<file path="config.mk">
export PLATFORM = ihp-sg13g2
export DESIGN_NAME = rng_round_controller_flat
export DESIGN_NICKNAME = d
export VERILOG_FILES = /design/src/rtl/rng_round_controller_if.sv /design/src/rtl/rng_round_controller.sv /design/src/flat_wrapper.sv
export SDC_FILE = /design/constraint.sdc
export NUM_CORES = 1
export LEC_CHECK = 0
export BUFFER_PORTS_ARGS = -buffer_cell sg13g2_buf_2
export CAP_MARGIN = 20
export CORE_UTILIZATION = 52
export CTS_BUF_LIST = sg13g2_buf_4
export CTS_CLUSTER_SIZE = 4
export DETAILED_ROUTE_END_ITERATION = 16
export PLACE_DENSITY = 0.79
export SLEW_MARGIN = 20
export SYNTH_ARGS = -nofsm -noshare
export SYNTH_HDL_FRONTEND = slang
export SYNTH_SLANG_ARGS = --single-unit
export TNS_END_PERCENT = 20
</file>
<file path="constraint.sdc">
create_clock -name clk -period 1 [get_ports clk]
set_clock_uncertainty 0.15 [all_clocks]
set_input_delay 0.1 -clock clk [delete_from_list [all_inputs] [get_ports clk]]
set_output_delay 0.1 -clock clk [all_outputs]
set_load 0.02 [all_outputs]
</file>
<file path="src/rtl/rng_round_controller_if.sv">
// ---------------------------------------------------------------------------
// rng_round_controller_if
//
// Purpose:
//   Groups the signals between the round controller, the RNG load registers
//   and the game-logic consumer into one bundle.
//
// Signals:
//   rng_1_in..rng_3_in  registered RNG values from the load registers
//   key_in              registered key from the load registers
//   load                one-cycle strobe telling the load registers to load
//   num_out             value currently presented to the consumer
//   num_idx             index of that value (0..2 = rng_1..3, 3 = key)
//   num_valid           num_out/num_idx are valid
//   ack                 consumer accepted the presented value
//
// Modports:
//   master  the round controller side
//   slave   the RNG registers / consumer side (used by the testbench)
// ---------------------------------------------------------------------------
interface rng_round_controller_if;
  logic [3:0] rng_1_in;
  logic [3:0] rng_2_in;
  logic [3:0] rng_3_in;
  logic [3:0] key_in;
  logic       load;
  logic [3:0] num_out;
  logic [1:0] num_idx;
  logic       num_valid;
  logic       ack;

  modport master (
    input  rng_1_in,
    input  rng_2_in,
    input  rng_3_in,
    input  key_in,
    input  ack,
    output load,
    output num_out,
    output num_idx,
    output num_valid
  );

  modport slave (
    output rng_1_in,
    output rng_2_in,
    output rng_3_in,
    output key_in,
    output ack,
    input  load,
    input  num_out,
    input  num_idx,
    input  num_valid
  );
endinterface

</file>
<file path="src/rtl/rng_round_controller.sv">
// ---------------------------------------------------------------------------
// rng_round_controller
//
// Purpose:
//   Sequences the RNG datapath for one game. Each round pulses the RNG load
//   strobe, captures the three random values and the key, re-rolls rounds
//   that contain duplicates (up to MAX_RETRY times), then hands the four
//   values to the game logic one at a time over a valid/ack handshake.
//   After ROUNDS rounds the controller reports done.
//
// Parameters:
//   ROUNDS     rounds per game (1 .. 2^ROUND_W-1)
//   ROUND_W    width of the round counter
//   MAX_RETRY  re-rolls allowed per round before retry_err is flagged
//
// Ports:
//   clk        system clock, rising edge
//   rst        asynchronous, active-low reset
//   start      begin a game (honoured only in IDLE or DONE)
//   abort      synchronous abort, returns to IDLE on the next edge
//   bus        controller side of rng_round_controller_if
//   busy       high in every state except IDLE and DONE
//   done       game finished, held until the next start or abort
//   retry_err  sticky, some round exhausted its re-rolls; cleared on start
//   round_cnt  rounds completed in the current game (saturates at ROUNDS)
// ---------------------------------------------------------------------------
module rng_round_controller #(
  parameter int ROUNDS    = 4,
  parameter int ROUND_W   = 3,
  parameter int MAX_RETRY = 3
) (
  input  logic                      clk,
  input  logic                      rst,
  input  logic                      start,
  input  logic                      abort,
  rng_round_controller_if.master    bus,
  output logic                      busy,
  output logic                      done,
  output logic                      retry_err,
  output logic [ROUND_W-1:0]        round_cnt
);

  // A zero-retry configuration still needs a one-bit counter.
  localparam int RETRY_W = (MAX_RETRY < 1) ? 1 : $clog2(MAX_RETRY + 1);

  localparam logic [ROUND_W-1:0] ROUNDS_V    = ROUND_W'(ROUNDS);
  localparam logic [RETRY_W-1:0] MAX_RETRY_V = RETRY_W'(MAX_RETRY);

  typedef enum logic [2:0] {
    IDLE,
    LOAD,
    WAIT,
    CHECK,
    PRESENT,
    ROUND_END,
    DONE
  } state_t;

  state_t state;
  state_t next_state;

  // Captured copies of the load registers for the round in progress.
  logic [3:0] cap_rng_1;
  logic [3:0] cap_rng_2;
  logic [3:0] cap_rng_3;
  logic [3:0] cap_key;

  logic [1:0]         idx;
  logic [RETRY_W-1:0] retry_cnt;
  logic [ROUND_W-1:0] round_next;

  logic dup;
  logic retry_exhausted;

  // Datapath strobes produced by the next-state logic.
  logic clear_game;
  logic capture;
  logic retry_inc;
  logic retry_clr;
  logic err_set;
  logic idx_clr;
  logic idx_inc;
  logic round_inc;

  // Registered-state-derived outputs.
  logic       load_o;
  logic       num_valid_o;
  logic [3:0] num_out_o;
  logic [1:0] num_idx_o;

  // A round is rejected if any two of the four captured values match.
  assign dup = (cap_rng_1 == cap_rng_2) || (cap_rng_1 == cap_rng_3) ||
               (cap_rng_1 == cap_key)   || (cap_rng_2 == cap_rng_3) ||
               (cap_rng_2 == cap_key)   || (cap_rng_3 == cap_key);

  assign retry_exhausted = (retry_cnt >= MAX_RETRY_V);

  // Saturating increment so the round counter can never wrap.
  assign round_next = (round_cnt == ROUNDS_V) ? round_cnt : round_cnt + 1'b1;

  // State register.
  always_ff @(posedge clk or negedge rst) begin
    if (!rst) begin
      state <= IDLE;
    end else begin
      state <= next_state;
    end
  end

  // Next-state and output decode. abort is checked before the state case so
  // it overrides every other event and suppresses all datapath strobes.
  always_comb begin
    next_state  = state;
    clear_game  = 1'b0;
    capture     = 1'b0;
    retry_inc   = 1'b0;
    retry_clr   = 1'b0;
    err_set     = 1'b0;
    idx_clr     = 1'b0;
    idx_inc     = 1'b0;
    round_inc   = 1'b0;

    load_o      = (state == LOAD);
    num_valid_o = (state == PRESENT);
    busy        = (state != IDLE) && (state != DONE);
    done        = (state == DONE);

    if (abort) begin
      next_state = IDLE;
    end else begin
      case (state)
        IDLE: begin
          if (start) begin
            next_state = LOAD;
            clear_game = 1'b1;
          end
        end
        LOAD: begin
          next_state = WAIT;
        end
        WAIT: begin
          // The load registers were updated on the edge that entered WAIT.
          next_state = CHECK;
          capture    = 1'b1;
        end
        CHECK: begin
          if (dup && !retry_exhausted) begin
            next_state = LOAD;
            retry_inc  = 1'b1;
          end else begin
            // Out of re-rolls: flag it, but still present what was captured.
            err_set    = dup;
            idx_clr    = 1'b1;
            next_state = PRESENT;
          end
        end
        PRESENT: begin
          if (bus.ack) begin
            if (idx == 2'd3) begin
              next_state = ROUND_END;
            end else begin
              idx_inc = 1'b1;
            end
          end
        end
        ROUND_END: begin
          round_inc = 1'b1;
          retry_clr = 1'b1;
          if (round_next == ROUNDS_V) begin
            next_state = DONE;
          end else begin
            next_state = LOAD;
          end
        end
        DONE: begin
          if (start) begin
            next_state = LOAD;
            clear_game = 1'b1;
          end
        end
        default: begin
          next_state = IDLE;
        end
      endcase
    end
  end

  // Presented value, forced to zero whenever nothing is being presented.
  always_comb begin
    num_out_o = 4'd0;
    num_idx_o = 2'd0;
    if (num_valid_o) begin
      num_idx_o = idx;
      case (idx)
        2'd0:    num_out_o = cap_rng_1;
        2'd1:    num_out_o = cap_rng_2;
        2'd2:    num_out_o = cap_rng_3;
        default: num_out_o = cap_key;
      endcase
    end
  end

  assign bus.load      = load_o;
  assign bus.num_valid = num_valid_o;
  assign bus.num_out   = num_out_o;
  assign bus.num_idx   = num_idx_o;

  // Capture of the four load-register values.
  always_ff @(posedge clk or negedge rst) begin
    if (!rst) begin
      cap_rng_1 <= 4'd0;
      cap_rng_2 <= 4'd0;
      cap_rng_3 <= 4'd0;
      cap_key   <= 4'd0;
    end else if (capture) begin
      cap_rng_1 <= bus.rng_1_in;
      cap_rng_2 <= bus.rng_2_in;
      cap_rng_3 <= bus.rng_3_in;
      cap_key   <= bus.key_in;
    end
  end

  // Re-roll counter; restarts at every game start and at every round end.
  always_ff @(posedge clk or negedge rst) begin
    if (!rst) begin
      retry_cnt <= '0;
    end else if (clear_game || retry_clr) begin
      retry_cnt <= '0;
    end else if (retry_inc) begin
      retry_cnt <= retry_cnt + 1'b1;
    end
  end

  // Sticky retry error. abort leaves it alone so it can be inspected.
  always_ff @(posedge clk or negedge rst) begin
    if (!rst) begin
      retry_err <= 1'b0;
    end else if (clear_game) begin
      retry_err <= 1'b0;
    end else if (err_set) begin
      retry_err <= 1'b1;
    end
  end

  // Presentation index. Cleared on abort so a later game always starts at 0.
  always_ff @(posedge clk or negedge rst) begin
    if (!rst) begin
      idx <= 2'd0;
    end else if (abort || clear_game || idx_clr) begin
      idx <= 2'd0;
    end else if (idx_inc) begin
      idx <= idx + 2'd1;
    end
  end

  // Completed-round counter, held through DONE and abort until next start.
  always_ff @(posedge clk or negedge rst) begin
    if (!rst) begin
      round_cnt <= '0;
    end else if (clear_game) begin
      round_cnt <= '0;
    end else if (round_inc) begin
      round_cnt <= round_next;
    end
  end

  // Structural invariants of the sequencer.
  a_load_single: assert property (@(posedge clk) disable iff (!rst)
    load_o |=> !load_o);

  a_round_cap: assert property (@(posedge clk) disable iff (!rst)
    round_cnt <= ROUNDS_V);

  a_present_hold: assert property (@(posedge clk) disable iff (!rst)
    (state == PRESENT && !bus.ack && !abort) |=>
      (num_valid_o && $stable(num_out_o) && $stable(num_idx_o)));

  a_busy_done: assert property (@(posedge clk) disable iff (!rst)
    !(busy && done));

endmodule

</file>
<file path="src/flat_wrapper.sv">
// flat-port wrapper written by rule: the top's interface ports become plain ports
module rng_round_controller_flat 
#(
  parameter int ROUNDS    = 4,
  parameter int ROUND_W   = 3,
  parameter int MAX_RETRY = 3
)
  (clk, rst, start, abort, busy, done, retry_err, round_cnt, bus_rng_1_in, bus_rng_2_in, bus_rng_3_in, bus_key_in, bus_ack, bus_load, bus_num_out, bus_num_idx, bus_num_valid);
  rng_round_controller_if bus_i ();
  input  logic clk;
  input  logic rst;
  input  logic start;
  input  logic abort;
  output logic busy;
  output logic done;
  output logic retry_err;
  output logic [ROUND_W-1:0] round_cnt;
  input wire logic [$bits(bus_i.rng_1_in)-1:0] bus_rng_1_in;
  input wire logic [$bits(bus_i.rng_2_in)-1:0] bus_rng_2_in;
  input wire logic [$bits(bus_i.rng_3_in)-1:0] bus_rng_3_in;
  input wire logic [$bits(bus_i.key_in)-1:0] bus_key_in;
  input wire logic [$bits(bus_i.ack)-1:0] bus_ack;
  output wire logic [$bits(bus_i.load)-1:0] bus_load;
  output wire logic [$bits(bus_i.num_out)-1:0] bus_num_out;
  output wire logic [$bits(bus_i.num_idx)-1:0] bus_num_idx;
  output wire logic [$bits(bus_i.num_valid)-1:0] bus_num_valid;
  assign bus_i.rng_1_in = bus_rng_1_in;
  assign bus_i.rng_2_in = bus_rng_2_in;
  assign bus_i.rng_3_in = bus_rng_3_in;
  assign bus_i.key_in = bus_key_in;
  assign bus_i.ack = bus_ack;
  assign bus_load = bus_i.load;
  assign bus_num_out = bus_i.num_out;
  assign bus_num_idx = bus_i.num_idx;
  assign bus_num_valid = bus_i.num_valid;
  rng_round_controller #(.ROUNDS(ROUNDS), .ROUND_W(ROUND_W), .MAX_RETRY(MAX_RETRY)) u_core (.clk(clk), .rst(rst), .start(start), .abort(abort), .bus(bus_i), .busy(busy), .done(done), .retry_err(retry_err), .round_cnt(round_cnt));
endmodule
</file>
<file path="ihp-sg13g2_excerpts/config.mk">
# From ihp-sg13g2/config.mk (excerpt)
# The design's config.mk overrides what is set with ?=.
export DONT_USE_CELLS += \
sg13g2_lgcp_1 \
sg13g2_sighold \
sg13g2_slgcp_1 \
sg13g2_dfrbp_2
export IO_PLACER_V ?= Metal2
export IO_PLACER_H ?= Metal3
export MIN_ROUTING_LAYER    ?= Metal2
export MAX_ROUTING_LAYER    ?= Metal5
</file>
<file path="ihp-sg13g2_excerpts/tech.lef">
# From ihp-sg13g2/lef/sg13g2_tech.lef (excerpt)
LAYER Metal2
  TYPE ROUTING ;
  DIRECTION VERTICAL ;
  PITCH 0.48 ;
  WIDTH 0.20 ;
END Metal2
LAYER Metal3
  TYPE ROUTING ;
  DIRECTION HORIZONTAL ;
  PITCH 0.42 ;
  WIDTH 0.20 ;
END Metal3
LAYER Metal4
  TYPE ROUTING ;
  DIRECTION VERTICAL ;
  PITCH 0.48 ;
  WIDTH 0.20 ;
END Metal4
LAYER Metal5
  TYPE ROUTING ;
  DIRECTION HORIZONTAL ;
  PITCH 0.42 ;
  WIDTH 0.20 ;
END Metal5
# From ihp-sg13g2/lef/sg13g2_stdcell.lef (excerpt)
SITE CoreSite
  CLASS CORE ;
  SIZE 0.48 BY 3.78 ;
END CoreSite
</file>
<file path="ihp-sg13g2_excerpts/setRC.tcl">
# From ihp-sg13g2/setRC.tcl (excerpt)
# Resistance in kohm and capacitance in pF, per um of wire. Final timing uses extracted values instead.
set_layer_rc -layer Metal2 -resistance 2.53519E-03 -capacitance 1.69121E-04
set_layer_rc -layer Metal3 -resistance 1.54329E-03 -capacitance 1.82832E-04
set_layer_rc -layer Metal4 -resistance 6.31424E-04 -capacitance 1.66454E-04
set_layer_rc -layer Metal5 -resistance 6.84051E-04 -capacitance 8.57431E-05
set_wire_rc -signal -resistance 2.07259E-03 -capacitance 1.73072E-04
set_wire_rc -clock -resistance 2.48603E-03 -capacitance 1.44812E-04
</file>
<file path="ihp-sg13g2_excerpts/cells.lib">
/* Parts of the Liberty data used for synthesis and timing (excerpt, values as in the source). It
   holds, for a selection of cell families, the type with the most total area after synthesis of run
   1. It also covers part of the worst setup path after layout of run 1. Some of that path's arcs
   have their delay table, with only the index points near the path's slews and loads. Of an arc's
   conditions, only those that set its delay on the path are kept. Other cells, attributes and
   tables are omitted. */
/* ihp-sg13g2/lib/sg13g2_stdcell_typ_1p20V_25C.lib */
library (sg13g2_stdcell_typ_1p20V_25C) {
  delay_model : table_lookup;
  capacitive_load_unit (1,pf);
  leakage_power_unit : "1pW";
  time_unit : "1ns";
  voltage_unit : "1V";
  nom_temperature : 25;
  nom_voltage : 1.2;
  operating_conditions (sg13g2_stdcell_typ_1p20V_25C) {
    process : 1;
    temperature : 25;
    voltage : 1.2;
  }
  lu_table_template (TIMING_DELAY_7x7ds1) {
    variable_1 : input_net_transition;
    variable_2 : total_output_net_capacitance;
  }
  cell (sg13g2_buf_2) {
    area : 9.072;
    pin (X) {
      direction : "output";
      function : "A";
      timing () {
        related_pin : "A";
        timing_sense : positive_unate;
        timing_type : combinational;
        cell_rise (TIMING_DELAY_7x7ds1) {
          index_1 ("0.0966, 0.174");
          index_2 ("0.001, 0.0468, 0.078");
          values ( \
            "0.0935084, 0.164723, 0.20844", \
            "0.117733, 0.190429, 0.234213" \
          );
        }
      }
    }
    pin (A) {
      direction : "input";
      capacitance : 0.00261926;
    }
  }
  cell (sg13g2_dfrbpq_1) {
    area : 48.9888;
    cell_leakage_power : 510.516;
    pin (Q) {
      direction : "output";
      function : "IQ";
    }
    pin (CLK) {
      direction : "input";
      capacitance : 0.00276968;
    }
    pin (D) {
      direction : "input";
      capacitance : 0.00141962;
    }
    pin (RESET_B) {
      direction : "input";
      capacitance : 0.00508666;
    }
    ff (IQ,IQN) {
      clear : "RESET_B'";
      clocked_on : "CLK";
      next_state : "D";
    }
  }
  cell (sg13g2_dfrbpq_2) {
    area : 50.8032;
    pin (Q) {
      direction : "output";
      function : "IQ";
      timing () {
        related_pin : "CLK";
        timing_sense : non_unate;
        timing_type : rising_edge;
        cell_fall (TIMING_DELAY_7x7ds1) {
          index_1 ("0.0186, 0.0966, 0.174");
          index_2 ("0.001, 0.0468");
          values ( \
            "0.166796, 0.229169", \
            "0.204373, 0.266674", \
            "0.229688, 0.291984" \
          );
        }
      }
    }
    pin (CLK) {
      direction : "input";
      capacitance : 0.00277906;
    }
    pin (D) {
      direction : "input";
      capacitance : 0.00142328;
    }
    pin (RESET_B) {
      direction : "input";
      capacitance : 0.00513072;
    }
    ff (IQ,IQN) {
      clear : "RESET_B'";
      clocked_on : "CLK";
      next_state : "D";
    }
  }
  cell (sg13g2_mux2_1) {
    area : 18.144;
    cell_leakage_power : 246.339;
    pin (X) {
      direction : "output";
      function : "(!S*A0)+(S*A1)";
    }
    pin (A0) {
      direction : "input";
      capacitance : 0.00278055;
    }
    pin (A1) {
      direction : "input";
      capacitance : 0.00288461;
    }
    pin (S) {
      direction : "input";
      capacitance : 0.00505031;
    }
  }
  cell (sg13g2_nand4_1) {
    area : 10.8864;
    pin (Y) {
      direction : "output";
      function : "!(A*B*C*D)";
      timing () {
        related_pin : "B";
        timing_sense : negative_unate;
        timing_type : combinational;
        cell_fall (TIMING_DELAY_7x7ds1) {
          index_1 ("0.0186, 0.0966");
          index_2 ("0.001, 0.0234");
          values ( \
            "0.0712232, 0.249198", \
            "0.0971045, 0.281225" \
          );
        }
      }
      timing () {
        related_pin : "C";
        timing_sense : negative_unate;
        timing_type : combinational;
        cell_rise (TIMING_DELAY_7x7ds1) {
          index_1 ("0.0186, 0.0966");
          index_2 ("0.001, 0.0234");
          values ( \
            "0.0334166, 0.0978735", \
            "0.06469, 0.141592" \
          );
        }
      }
    }
    pin (A) {
      direction : "input";
      capacitance : 0.00287103;
    }
    pin (B) {
      direction : "input";
      capacitance : 0.00301034;
    }
    pin (C) {
      direction : "input";
      capacitance : 0.00302907;
    }
    pin (D) {
      direction : "input";
      capacitance : 0.00299934;
    }
  }
  cell (sg13g2_o21ai_1) {
    area : 9.072;
    pin (Y) {
      direction : "output";
      function : "!((A1+A2)*B1)";
      timing () {
        related_pin : "A1";
        timing_sense : negative_unate;
        timing_type : combinational;
        cell_rise (TIMING_DELAY_7x7ds1) {
          index_1 ("0.174, 0.3294");
          index_2 ("0.001, 0.0234, 0.039");
          values ( \
            "0.113884, 0.283765, 0.391799", \
            "0.14018, 0.334521, 0.447091" \
          );
        }
        cell_fall (TIMING_DELAY_7x7ds1) {
          index_1 ("0.0186, 0.0966");
          index_2 ("0.001, 0.0234, 0.039");
          values ( \
            "0.0463427, 0.141384, 0.206096", \
            "0.0732122, 0.176555, 0.241735" \
          );
        }
      }
    }
    pin (A1) {
      direction : "input";
      capacitance : 0.00337155;
    }
    pin (A2) {
      direction : "input";
      capacitance : 0.0033406;
    }
    pin (B1) {
      direction : "input";
      capacitance : 0.00320963;
    }
  }
  cell (sg13g2_xnor2_1) {
    area : 14.5152;
    cell_leakage_power : 194.767;
    pin (Y) {
      direction : "output";
      function : "!(A^B)";
      timing () {
        related_pin : "B";
        timing_sense : positive_unate;
        timing_type : combinational;
        when : "A";
        cell_fall (TIMING_DELAY_7x7ds1) {
          index_1 ("0.0186, 0.0966");
          index_2 ("0.001, 0.0234");
          values ( \
            "0.0719399, 0.16319", \
            "0.103958, 0.197621" \
          );
        }
      }
    }
    pin (A) {
      direction : "input";
      capacitance : 0.00562179;
    }
    pin (B) {
      direction : "input";
      capacitance : 0.00508831;
    }
  }
}
</file>
Yosys cells after proc, flatten, opt, wreduce, memory -nomap -nowiden
Cells that the tools add are included.
W data, S select, Z words.
Cells by class
  add/sub/neg operators: 3
  multipliers: 0
  divide/modulo/power cells: 0
  $lt $le $gt $ge: 1
  equality and inequality tests: 21
  shift-type cells: 0
  multiplexer cells: 39
  bitwise gates (word level): 0
  reduce and logical (&&, ||, !) cells: 20
Operator list (number)
  $mux W3: 9
  $eq A4 B4 Y1: 6
  $mux W1: 22
  $pmux W3 S6: 1
  $eq A3 B3 Y1 const B: 5
  $pmux W4 S3: 1
  $mux W2: 5
  $logic_or A1 B1 Y1: 8
  $reduce_bool A2 Y1: 4
  $eq A3 B2 Y1 const B: 2
  $ne A3 B3 Y1 const B: 2
  $add A2 B1 Y2 const B: 2
  $eq A2 B2 Y1 const B: 2
  $mux W4: 1
  $add A3 B1 Y3 const B: 1
  $eq A3 B1 Y1 const B: 1
  $logic_not A3 Y1: 1
  $ne A3 B1 Y1 const B: 1
  $ne A3 B2 Y1 const B: 1
  $reduce_and A3 Y1: 1
  $reduce_bool A3 Y1: 1
  $eq A2 B1 Y1 const B: 1
  $ge A2 B2 Y1 const B: 1
  $logic_and A1 B1 Y1: 2
  other kinds (3): 3
Word-level totals
  register bits after elaboration: 27
  bits in latches: 0
  memory bits (writable): 0
  memory bits (read-only): 0
  output and inout port bits: 14
  memories kept: 0

Longest topological paths before layout
Gate-level depths: netlist of run 1.
  depth after elaboration: 12
  depth in mapped cells: 7
  depth with buffers taken out: 5

Worst setup path before layout of run 1
OpenSTA, ideal clock, no wires.
  path kind: flip-flop to flip-flop
  start: reg u_core.cap_rng_2[1]
  end: reg u_core.retry_cnt[0]
  setup time: 0.136 ns
  arrival: 0.808 ns
  required time: 0.714 ns
  path slack: -0.094 ns
  cell stages (with the launch flop): 6
  path buffers: 0
  cell sequence: dfrbpq_1 -> xnor2_1 -> nand4_1 -> nand4_1 -> o21ai_1 -> a221oi_1
On the way
  word-level cells in the longest chain between the ends: 11
  elaborated cells between the ends (all ways): 13
RTL lines
  start, declared: line rng_round_controller.sv:64  | logic [3:0] cap_rng_2;
  start signal, assigned: line rng_round_controller.sv:217  | cap_rng_2 <= bus.rng_2_in;
  $eq A4 B4 Y1: line rng_round_controller.sv:92  | assign dup = (cap_rng_1 == cap_rng_2) || (cap_rng_1 == cap_rng_3) ||
  $logic_or A1 B1 Y1 (2 in a row): line rng_round_controller.sv:92
  $logic_or A1 B1 Y1: line rng_round_controller.sv:93  | (cap_rng_1 == cap_key) || (cap_rng_2 == cap_rng_3) ||
  $logic_or A1 B1 Y1 (*): line rng_round_controller.sv:93
  $logic_or A1 B1 Y1 (*): line rng_round_controller.sv:94  | (cap_rng_2 == cap_key) || (cap_rng_3 == cap_key);
  $logic_and A1 B1 Y1 (*): line rng_round_controller.sv:147  | if (dup && !retry_exhausted) begin
  $mux W1 (*): line rng_round_controller.sv:147
  $mux W1 (*): line rng_round_controller.sv:131  | case (state)
  $mux W1 (*): line rng_round_controller.sv:128  | if (abort) begin
  $reduce_bool A2 Y1 (no source line) (*)
  end signal, assigned: line rng_round_controller.sv:230  | retry_cnt <= retry_cnt + 1'b1;
  end, declared: line rng_round_controller.sv:69  | logic [RETRY_W-1:0] retry_cnt;
Mark *: on every way between the ends. The rest lies on a longest branch, timed or not.
A chain may end at the register's enable or synchronous reset.

Final worst setup path of run 1
  start: reg u_core.cap_rng_1[1]
  end: reg u_core.retry_cnt[1]
On the way
  word-level cells in the longest chain between the ends: 11
  elaborated cells between the ends (all ways): 13
RTL lines
  start, declared: line rng_round_controller.sv:63  | logic [3:0] cap_rng_1;
  start signal, assigned: line rng_round_controller.sv:216  | cap_rng_1 <= bus.rng_1_in;
  $eq A4 B4 Y1: line rng_round_controller.sv:92
  $logic_or A1 B1 Y1: line rng_round_controller.sv:92
  $logic_or A1 B1 Y1 (*): line rng_round_controller.sv:92
  $logic_or A1 B1 Y1 (*) (2 in a row): line rng_round_controller.sv:93
  $logic_or A1 B1 Y1 (*): line rng_round_controller.sv:94
  $logic_and A1 B1 Y1 (*): line rng_round_controller.sv:147
  $mux W1 (*): line rng_round_controller.sv:147
  $mux W1 (*): line rng_round_controller.sv:131
  $mux W1 (*): line rng_round_controller.sv:128
  $reduce_bool A2 Y1 (no source line) (*)
Marked as above.

Cells and area after synthesis of run 1, for the excerpt's cell types
Cells by type
  dfrbpq_1: number 27, area 1322.7 um^2
  xnor2_1: number 24, area 348.4 um^2
  mux2_1: number 16, area 290.3 um^2
  o21ai_1: number 10, area 90.7 um^2
  nand4_1: number 8, area 87.1 um^2
  buf_2: number 2, area 18.1 um^2
  types not in the excerpt (24): number 78, area 898.1 um^2
  total: number 165, area 3055.4 um^2

Slew, load and delay along the final worst setup path of run 1
Extracted parasitics: loads include the wires, and delays are computed at the effective capacitance, not at the whole load.
Launch
  path kind: flip-flop to flip-flop
  launch clock arrival: 0.1965 ns
Arcs
  dfrbpq_2: arc CLK->Q, transitions rise->fall, wire delay to the input 0.0000 ns, input slew 0.0490 ns, output load 0.0160 pF, cell delay 0.2018 ns
  buf_2: arc A->X, transitions fall->fall, wire delay to the input 0.0003 ns, input slew 0.0375 ns, output load 0.0110 pF, cell delay 0.0833 ns
  xnor2_1: arc B->Y, transitions fall->fall, wire delay to the input 0.0001 ns, input slew 0.0298 ns, output load 0.0043 pF, cell delay 0.0901 ns
  nand4_1: arc C->Y, transitions fall->rise, wire delay to the input 0.0000 ns, input slew 0.0480 ns, output load 0.0039 pF, cell delay 0.0540 ns
  nand4_1: arc B->Y, transitions rise->fall, wire delay to the input 0.0000 ns, input slew 0.0454 ns, output load 0.0136 pF, cell delay 0.1814 ns
  o21ai_1: arc A1->Y, transitions fall->rise, wire delay to the input 0.0002 ns, input slew 0.1798 ns, output load 0.0126 pF, cell delay 0.2031 ns
  buf_2: arc A->X, transitions rise->rise, wire delay to the input 0.0001 ns, input slew 0.1638 ns, output load 0.0164 pF, cell delay 0.1387 ns
  o21ai_1: arc A1->Y, transitions rise->fall, wire delay to the input 0.0003 ns, input slew 0.0483 ns, output load 0.0044 pF, cell delay 0.0716 ns
At the end point
  arrival: 1.2216 ns
  required time: 0.9376 ns
  path slack: -0.2840 ns

==> metrics.txt, run 1 <==
status finished, violations left; failing checks negative setup slack; Final Util 0.803; Worst EP required between 0.9 and 1 ns; crit path max fanout 3; DRT iter0 DRCs ~130; Die H roughly 110 um; Total Power between 5 and 6 mW; VDD IR max roughly 14 mV; CP startpoint kind flop; # clock sinks 27; Critical Path Source u_core.cap_rng_1[1]; # diodes 0; leakage 112 nW; filler cell count about 200; largest net degree at the start of global routing 9; count leader, synth dfrbpq_1; DRC 0; Synth area leader dfrbpq_1; Port-buffer cells 34; root buffer cell buf_4; synth warn 1; die area roughly 12000 um2; grt total ovfl 0; drt first pass iters 4; setup_tns -5.22 ns; fin nets 310; die width ~110 um; minimum clock period 1.28 ns; top_reg_cell synth dfrbpq_1; Finish-stage setup viols 37; Inserted Clock Buffers 5; Tightest Pin Transition around 0.18 ns; vias in the first global route 1723; Worst-path clk slew about 0.050 ns; area added between synthesis and finish 44.1%; RSZ-0062 raised after global routing yes; final WL between 7 and 8 mm; Tapcells 0; Worst Path Arrival ~1.2 ns; via/cell ratio 5.93; Synth area leaders dfrbpq_1, xnor2_1, mux2_1; commonest cells in the netlist dfrbpq_1, xnor2_1, mux2_1; CTS tree built; worst slack, placed -0.195 ns; Yosys reg bits 27; Clock Path Buffers 2; Tightest Hold Check Type input pin to flop; worst skew pair latency ~0.2 ns; max-fanout violation count 0; PD cells about 1100 nW/um2; top-area cell type share of the netlist area 0.433; fraction of layout cells with a size suffix above 1 0.322; design area around 4400 um2; All-Layer GR Usage 0.0804; area of the multi-input gates 1610 um2; critical path class flop to flop; detailed-route via count roughly 1700; Synth Area per Inst 18.5 um2; final antenna-violating net count 0; I/O pin count 35; row count 19; Initial Util 0.557; Routed WL per cell roughly 25 um; Max Clock Freq ~0.78 GHz; post-synthesis sequential area ratio 0.433; setup ws final -0.284 ns; Cell Area, Placed roughly 3700 um2; initial antenna violation count 0; Worst Setup End Kind flop; max-slew violation count 0; fin crit share 1.28; Slew HR 0.928; first-pass GRT wire length 11.1 mm; maxcap violations 0; endpoints failing hold 0; Reg area roughly 1400 um2; Final GP Congestion 0.493; syn nets 186; DPL Wire Length 4.84 mm; Hold Startpoint abort; Synth Instances 165; R2R Path Start u_core.cap_rng_1[1]; Syn Std Cell Area just over 3000 um2; CORE AREA about 5500 um2; H-tree Lvls 2; Synth cell types 30
## logic make-up (layout without fill, tap and decap cells)
family / after synthesis / in the layout / synth area share
simple gates: 58 / 58 / 0.178
flops: 27 / 27 / 0.433
buf+inv: 14 / 138 / 0.0517
mux: 21 / 21 / 0.151
compound gates: 19 / 19 / 0.0623
xor+xnor: 26 / 26 / 0.124
## cell usage in the layout, fill, tap and decap left out, types with 3 or more instances in the layout
cell	synthesis	final
buf_1	1	51
buf_2	2	44
xnor2_1	24	24
dfrbpq_2	0	20
dlygate4sd3_1	0	19
mux2_1	16	16
o21ai_1	10	10
and2_1	10	9
buf_8	3	9
nand4_1	8	8
nand2_1	10	8
inv_1	6	7
buf_4	2	7
dfrbpq_1	27	7
mux4_1	4	4
nand3_1	4	4
nor2_1	6	4
nand2b_1	4	4
a21oi_1	4	4
nor2b_2	1	3
nor3_1	4	3
## layer usage
metal / track usage / vias up / wire, um
Metal1: - / 859 / -
Metal3: 0.105 / 80 / 2720
Metal4: 0.00963 / 0 / 502
Metal2: 0.223 / 775 / 4000
Metal5: 0 / - / 0
## final cells by class
type	instances	share of cell area
repair buffers	125	0.300
multi-input cells	124	0.365
flip-flops and latches	27	0.309
clock buffers	5	0.0165
clock inverters	2	0.00247
inverters	6	0.00783
## state kept, by name, indices dropped and copies added (netlist names)
name and count:
u_core.retry_cnt 2, u_core.cap_rng_1 4, u_core.state 3, u_core.cap_rng_2 4, u_core.retry_err 1, u_core.round_cnt 3, u_core.idx 2, u_core.cap_key 4
u_core.cap_rng_3 4
## repair_timing
item / 4_1_cts / 5_1_grt
hold buffers: 19 / 0
setup buffers: 10 / 6
endpoints found under the hold margin: 23 / 0
pin swaps: 10 / 11
setup endpoints to repair: 36 / 37
gates resized for setup: 15 / 14
## through the flow
stage | hold slack (ns) | cells
global route | 0.0478 | 289
finish | 0.0433 | 289
global placement | 0.133 | 247
CTS | 0.0283 | 283
detailed placement | 0.138 | 247
floorplan | 0.00575 | 165
## report_power, final
group / total, mW / switching, mW / internal, mW
Sequential: 2.37 / 0.320 / 2.05
Clock: 0.424 / 0.233 / 0.191
Combinational: 2.25 / 0.993 / 1.25
## worst paths after layout
check	to	slack [ns]	depth (start not counted)
setup / recovery	u_core.retry_cnt[1]	-0.28	7
hold / removal	u_core.idx[1]	0.04	4
min in group asynchronous	u_core.cap_rng_1[2]	0.35	2
hold reg to reg	u_core.retry_err	0.15	2
setup reg to reg	u_core.retry_cnt[1]	-0.28	7
max in group asynchronous	u_core.idx[1]	0.13	3
## worst max-delay path: stages (launching register included)
cell,delay (ns)
dfrbpq_2,0.20
buf_2,0.08
xnor2_1,0.09
nand4_1,0.05
nand4_1,0.18
o21ai_1,0.20
buf_2,0.14
o21ai_1,0.07
No activity file was read; power rests on OpenSTA's default activity.
==> inputs of run 2 (changes only) <==
Settings changed: BUFFER_PORTS_ARGS -buffer_cell sg13g2_buf_2 to -buffer_cell sg13g2_buf_1.
==> run 2 against run 1 <==
The run still ends with negative setup slack unresolved; largest cell class unchanged; maximum frequency grew 0.87%; global-route usage grew 0.22 points; die area is the same; highest routed layer unchanged; first-iteration DRC count shrank 20%; critical path depth is the same.
==> metrics.txt, run 2 (synthesis results as in run 1) <==
die area 12500 um2 (unchanged); leading cell type in the layout, fill and taps excluded buf_1 (unchanged); highest-count cells in the layout ignoring fill and taps buf_1, xnor2_1, dfrbpq_2 (was buf_1, buf_2, xnor2_1); DRT iter0 DRCs 106 (was 133); Final Util 0.790 (was 0.803); failing checks negative setup slack (unchanged); DRC 0 (unchanged); crit-path leading delay family simple AND/OR/NAND/NOR gates (was compound AO/OA/AOI/OAI gates); fraction of layout cells with a size suffix above 1 0.232 (was 0.322); placed cell count 251 (was 247); initial antenna violation count 0 (unchanged); first-pass GRT wire length 11.4 mm (was 11.1 mm); die width 112 um (unchanged); max-slew violation count 0 (unchanged); final WL 7.05 mm (was 7.22 mm); I/O pin count 35 (unchanged); CP startpoint kind flop (unchanged); design area 4330 um2 (was 4400 um2); Final GP Congestion 0.492 (was 0.493); H-tree Lvls 2 (unchanged); minimum clock period 1.27 ns (was 1.28 ns); Worst EP required 0.93 ns (was 0.94 ns); critical path class flop to flop (unchanged); Worst Setup End Kind flop (unchanged); fin crit share 1.27 (was 1.28); row count 19 (unchanged); CTS tree built (unchanged); vias in the first global route 1774 (was 1723); hold depth 3 (was 4); hold slack 0.0386 ns (was 0.0433 ns); setup ws final -0.273 ns (was -0.284 ns); PD cells 1170 nW/um2 (was 1140 nW/um2); Hold Startpoint abort (unchanged); All-Layer GR Usage 0.0826 (was 0.0804); status finished, violations left (unchanged); setup_tns -5.32 ns (was -5.22 ns); RSZ-0062 raised after global routing yes (unchanged); grt total ovfl 0 (unchanged); Finish-stage setup viols 36 (was 37); R2R Path Start u_core.cap_key[1] (was u_core.cap_rng_1[1]); critical path's largest stage delay 0.20 ns (about the same); r2r endpoint u_core.retry_cnt[1] (unchanged); drt first pass iters 4 (unchanged); Max Clock Freq 0.786 GHz (was 0.779 GHz); Die H 112 um (unchanged); Clock Path Buffers 2 (unchanged); max-fanout violation count 0 (unchanged); via/cell ratio 5.95 (was 5.93); crit path max fanout 3 (unchanged); leakage 111 nW (was 112 nW); DPL Wire Length 5.09 mm (was 4.84 mm); detailed-route via count 1720 (was 1714); root buffer cell buf_4 (unchanged); largest net degree at the start of global routing 9 (unchanged); Initial Util 0.557 (unchanged); Tightest Hold Check Type input pin to flop (unchanged); Worst-path clk slew 0.05 ns (about the same); Inserted Clock Buffers 5 (unchanged); Worst Path Arrival 1.20 ns (was 1.22 ns); crit-path cells buf_8 > xnor2_1 > nand4_1 > nand4_1 > o21ai_1 > buf_2 > o21ai_1 (was buf_2 > xnor2_1 > nand4_1 > nand4_1 > o21ai_1 > buf_2 > o21ai_1); worst r2r path cells 7 (unchanged); # clock sinks 27 (unchanged); Hold Path End u_core.state[2] (was u_core.idx[1]); CORE AREA 5480 um2 (unchanged); Routed WL per cell 24.4 um (was 25.0 um); worst skew pair latency 0.20 ns (about the same); VDD IR max 10.3 mV (was 14.2 mV); filler cell count 207 (was 201); CP bufs+invs 2 (unchanged); maxcap violations 0 (unchanged); area added between synthesis and finish 41.8% (was 44.1%); Max stage delay cell, worst path dfrbpq_2 (unchanged); Cell Area, Placed 3710 um2 (was 3750 um2); Final Non-Filler Cells 289 (unchanged); fin nets 309 (was 310); # diodes 0 (unchanged); Port-buffer cells 34 (unchanged); final antenna-violating net count 0 (unchanged); endpoints failing hold 0 (unchanged); Tightest Pin Transition 0.281 ns (was 0.180 ns); Tapcells 0 (unchanged); r2r setup slk -0.27 ns (was -0.28 ns); Slew HR 0.888 (was 0.928)
-- run 2: cell types whose count changed in the layout (fill, tap and decap cells not counted), moves of 2 or more --
cell | previous run | this run
buf_1 | 51 | 79
dlygate4sd3_1 | 19 | 17
dfrbpq_2 | 20 | 22
buf_4 | 7 | 9
inv_1 | 7 | 9
dfrbpq_1 | 7 | 5
buf_2 | 44 | 16
-- run 2: through the flow --
step / setup WS [ns] / total power [mW]
5_1_grt: -0.324 / 5.36
3_5_place_dp: -0.260 / 4.24
2_1_floorplan: -0.0742 / 3.59
4_1_cts: -0.219 / 4.88
3_3_place_gp: -0.156 / 4.14
6_report: -0.273 / 5.07
-- run 2: tightest hold or removal path: cells and delay by family --
family | cells | cell delay [ns]
buf+inv | 2 | 0.20
compound gates | 1 | 0.05
-- run 2: worst max-delay path by stage --
stage | cells past startpoint | to | slack [ns] | start
global placement | 6 | u_core.retry_cnt[0] | -0.16 | u_core.cap_rng_1[1]
floorplan | 5 | u_core.retry_cnt[0] | -0.07 | u_core.cap_rng_3[1]
detailed placement | 6 | u_core.retry_cnt[0] | -0.26 | u_core.cap_rng_1[1]
finish | 7 | u_core.retry_cnt[1] | -0.27 | u_core.cap_key[1]
global route | 7 | u_core.retry_err | -0.32 | u_core.cap_rng_1[1]
CTS | 7 | u_core.retry_cnt[1] | -0.22 | u_core.cap_rng_1[1]
-- run 2: report_power, final --
part	internal, mW	total (mW)	switching [mW]
combinational	1.30	2.28	0.987
clock	0.194	0.428	0.234
sequential	2.05	2.36	0.312
total	3.54	5.07	1.53
-- run 2: layout make-up --
cell class	count	area (um2)	share of cell area
Clock inverter	3	16.3	0.00377
Sequential cell	27	1360	0.314
Timing Repair Buffer	124	1240	0.287
Inverter	6	32.7	0.00754
Clock buffer	5	72.6	0.0168
Multi-Input combinational cell	124	1610	0.371
-- run 2: per-layer routing --
metal,vias to the layer above,wire length [um],global-route usage
Metal1,855,-,-
Metal2,789,3800,0.232
Metal3,76,2730,0.110
Metal4,0,524,0.00424
Metal5,-,0,0
-- run 2: timing repair --
item,in CTS,in global routing
hold buffers,17,0
endpoints found under the setup margin,37,38
pin swaps,8,11
setup buffers,12,1
resized for setup,23,13
hold endpoints to repair,17,0
==> inputs of run 3 (changes only) <==
Settings changed: MAX_ROUTING_LAYER set to Metal4.
==> run 3 against run 2 <==
Design area shrank 0.34%; routed wire length is 0.62% lower; clock power is 1% higher; largest power group unchanged; critical path type unchanged; maximum frequency down 0.75%; non-clock buffer count fell by 2; via count shrank 1.7%; sequential power is essentially flat; flip-flop and latch count unchanged; the flow still finishes with violations (negative setup slack); utilization is 0.26 points lower; hold slack better by 0.0084 ns; critical endpoint unchanged.
==> metrics.txt, run 3 (synthesis results as in run 1) <==
status finished, violations left (unchanged); failing checks negative setup slack (unchanged); worst skew pair latency 0.20 ns (about the same); grt total ovfl 0 (unchanged); highest-count cells in the layout ignoring fill and taps buf_1, xnor2_1, dfrbpq_2 (unchanged); Worst Setup End Kind flop (unchanged); fraction of layout cells with a size suffix above 1 0.247 (was 0.232); VDD IR max 8.62 mV (was 10.3 mV); Initial Util 0.557 (unchanged); area added between synthesis and finish 41.3% (was 41.8%); DPL Wire Length 5.09 mm (unchanged); root buffer cell buf_4 (unchanged); CORE AREA 5480 um2 (unchanged); crit path max fanout 3 (unchanged); critical path class flop to flop (unchanged); Max Clock Freq 0.780 GHz (was 0.786 GHz); Tapcells 0 (unchanged); Clock Path Buffers 2 (unchanged); first-pass GRT wire length 11.4 mm (about the same); via/cell ratio 5.89 (was 5.95); DRT iter0 DRCs 117 (was 106); DRC 0 (unchanged); largest net degree at the start of global routing 9 (unchanged); final antenna-violating net count 0 (unchanged); Worst Path Arrival 1.22 ns (was 1.20 ns); I/O pin count 35 (unchanged); Finish-stage setup viols 36 (unchanged); maxcap violations 0 (unchanged); Worst EP required 0.93 ns (about the same); Slew HR 0.887 (was 0.888); Routed WL per cell 24.4 um (about the same); vias in the first global route 1777 (was 1774); CP startpoint kind flop (unchanged); worst r2r path cells 7 (unchanged); H-tree Lvls 2 (unchanged); CTS tree built (unchanged); initial antenna violation count 0 (unchanged); Final Util 0.788 (was 0.790); # diodes 0 (unchanged); endpoints failing hold 0 (unchanged); Die H 112 um (unchanged); Inserted Clock Buffers 5 (unchanged); # clock sinks 27 (unchanged); minimum clock period 1.28 ns (was 1.27 ns); die area 12500 um2 (unchanged); leakage 113 nW (was 111 nW); worst slack, placed -0.260 ns (unchanged); Tightest Pin Transition 0.284 ns (was 0.281 ns); RSZ-0062 raised after global routing yes (unchanged); leading cell type in the layout, fill and taps excluded buf_1 (unchanged); setup ws final -0.283 ns (was -0.273 ns); max-slew violation count 0 (unchanged); Final GP Congestion 0.609 (was 0.492); Worst-path clk slew 0.05 ns (about the same); drt first pass iters 4 (unchanged); fin crit share 1.28 (was 1.27); max-fanout violation count 0 (unchanged); All-Layer GR Usage 0.115 (was 0.0826); fin nets 307 (was 309); hold depth 3 (unchanged); Tightest Hold Check Type input pin to flop (unchanged); PD cells 1180 nW/um2 (was 1170 nW/um2); final WL 7.00 mm (was 7.05 mm); detailed-route via count 1691 (was 1720); row count 19 (unchanged); die width 112 um (unchanged); Port-buffer cells 34 (unchanged)
==> run 3: through the flow <==
step	instance area [um2]	power, mW	hold WS, ns	instances	TNS (ns)
after floorplan	3110	3.59	0.00575	165	-0.538
after global placement	3710	4.14	0.132	251	-2.88
after detailed placement	3710	4.24	0.139	251	-3.88
after CTS	4260	4.88	0.0317	288	-5.51
after global routing	4320	5.38	0.0585	287	-7.09
final	4320	5.09	0.0470	287	-5.40
==> run 3: layer usage <==
metal	vias to the layer above	GRT usage	routed length [um]
Metal5	-	-	0
Metal4	0	0.00424	358
Metal3	54	0.110	2710
Metal2	784	0.231	3930
Metal1	853	-	-
==> run 3: area by class of cell <==
cell class	instances	area, um2
inverters	6	32.7
clock buffers	5	72.6
clock inverters	3	16.3
repair buffers	122	1220
flip-flops and latches	27	1360
fillers	206	1160
multi-input cells	124	1620
==> run 3: final timing paths <==
| check | to | slack [ns] | start |
|---|---|---|---|
| max in group asynchronous | u_core.cap_key[0] | 0.36 | rst |
| setup reg to reg | u_core.retry_cnt[1] | -0.28 | u_core.cap_rng_1[1] |
| hold reg to reg | u_core.retry_err | 0.15 | u_core.retry_err |
| setup / recovery | u_core.retry_cnt[1] | -0.28 | u_core.cap_rng_1[1] |
| hold / removal | u_core.state[2] | 0.05 | abort |
| min in group asynchronous | u_core.cap_rng_2[2] | 0.16 | rst |
==> run 3: critical path: stages, from the launching register on <==
cell and delay (ns):
dfrbpq_2 0.20, buf_8 0.08, xnor2_1 0.09, nand4_1 0.05, nand4_1 0.19, o21ai_1 0.21, buf_2 0.13, o21ai_1 0.06
==> run 3: where the power goes <==
group / internal, mW / total, mW / switching [mW]
registers: 2.05 / 2.36 / 0.310
logic: 1.28 / 2.30 / 1.02
clock network: 0.194 / 0.433 / 0.239
==> run 3: what timing repair did <==
item / 4_1_cts / 5_1_grt
resized for setup: 23 / 18
setup buffers: 12 / 1
setup endpoints to repair: 37 / 38
pin swaps: 8 / 15
hold buffers: 17 / 0
hold endpoints to repair: 17 / 0
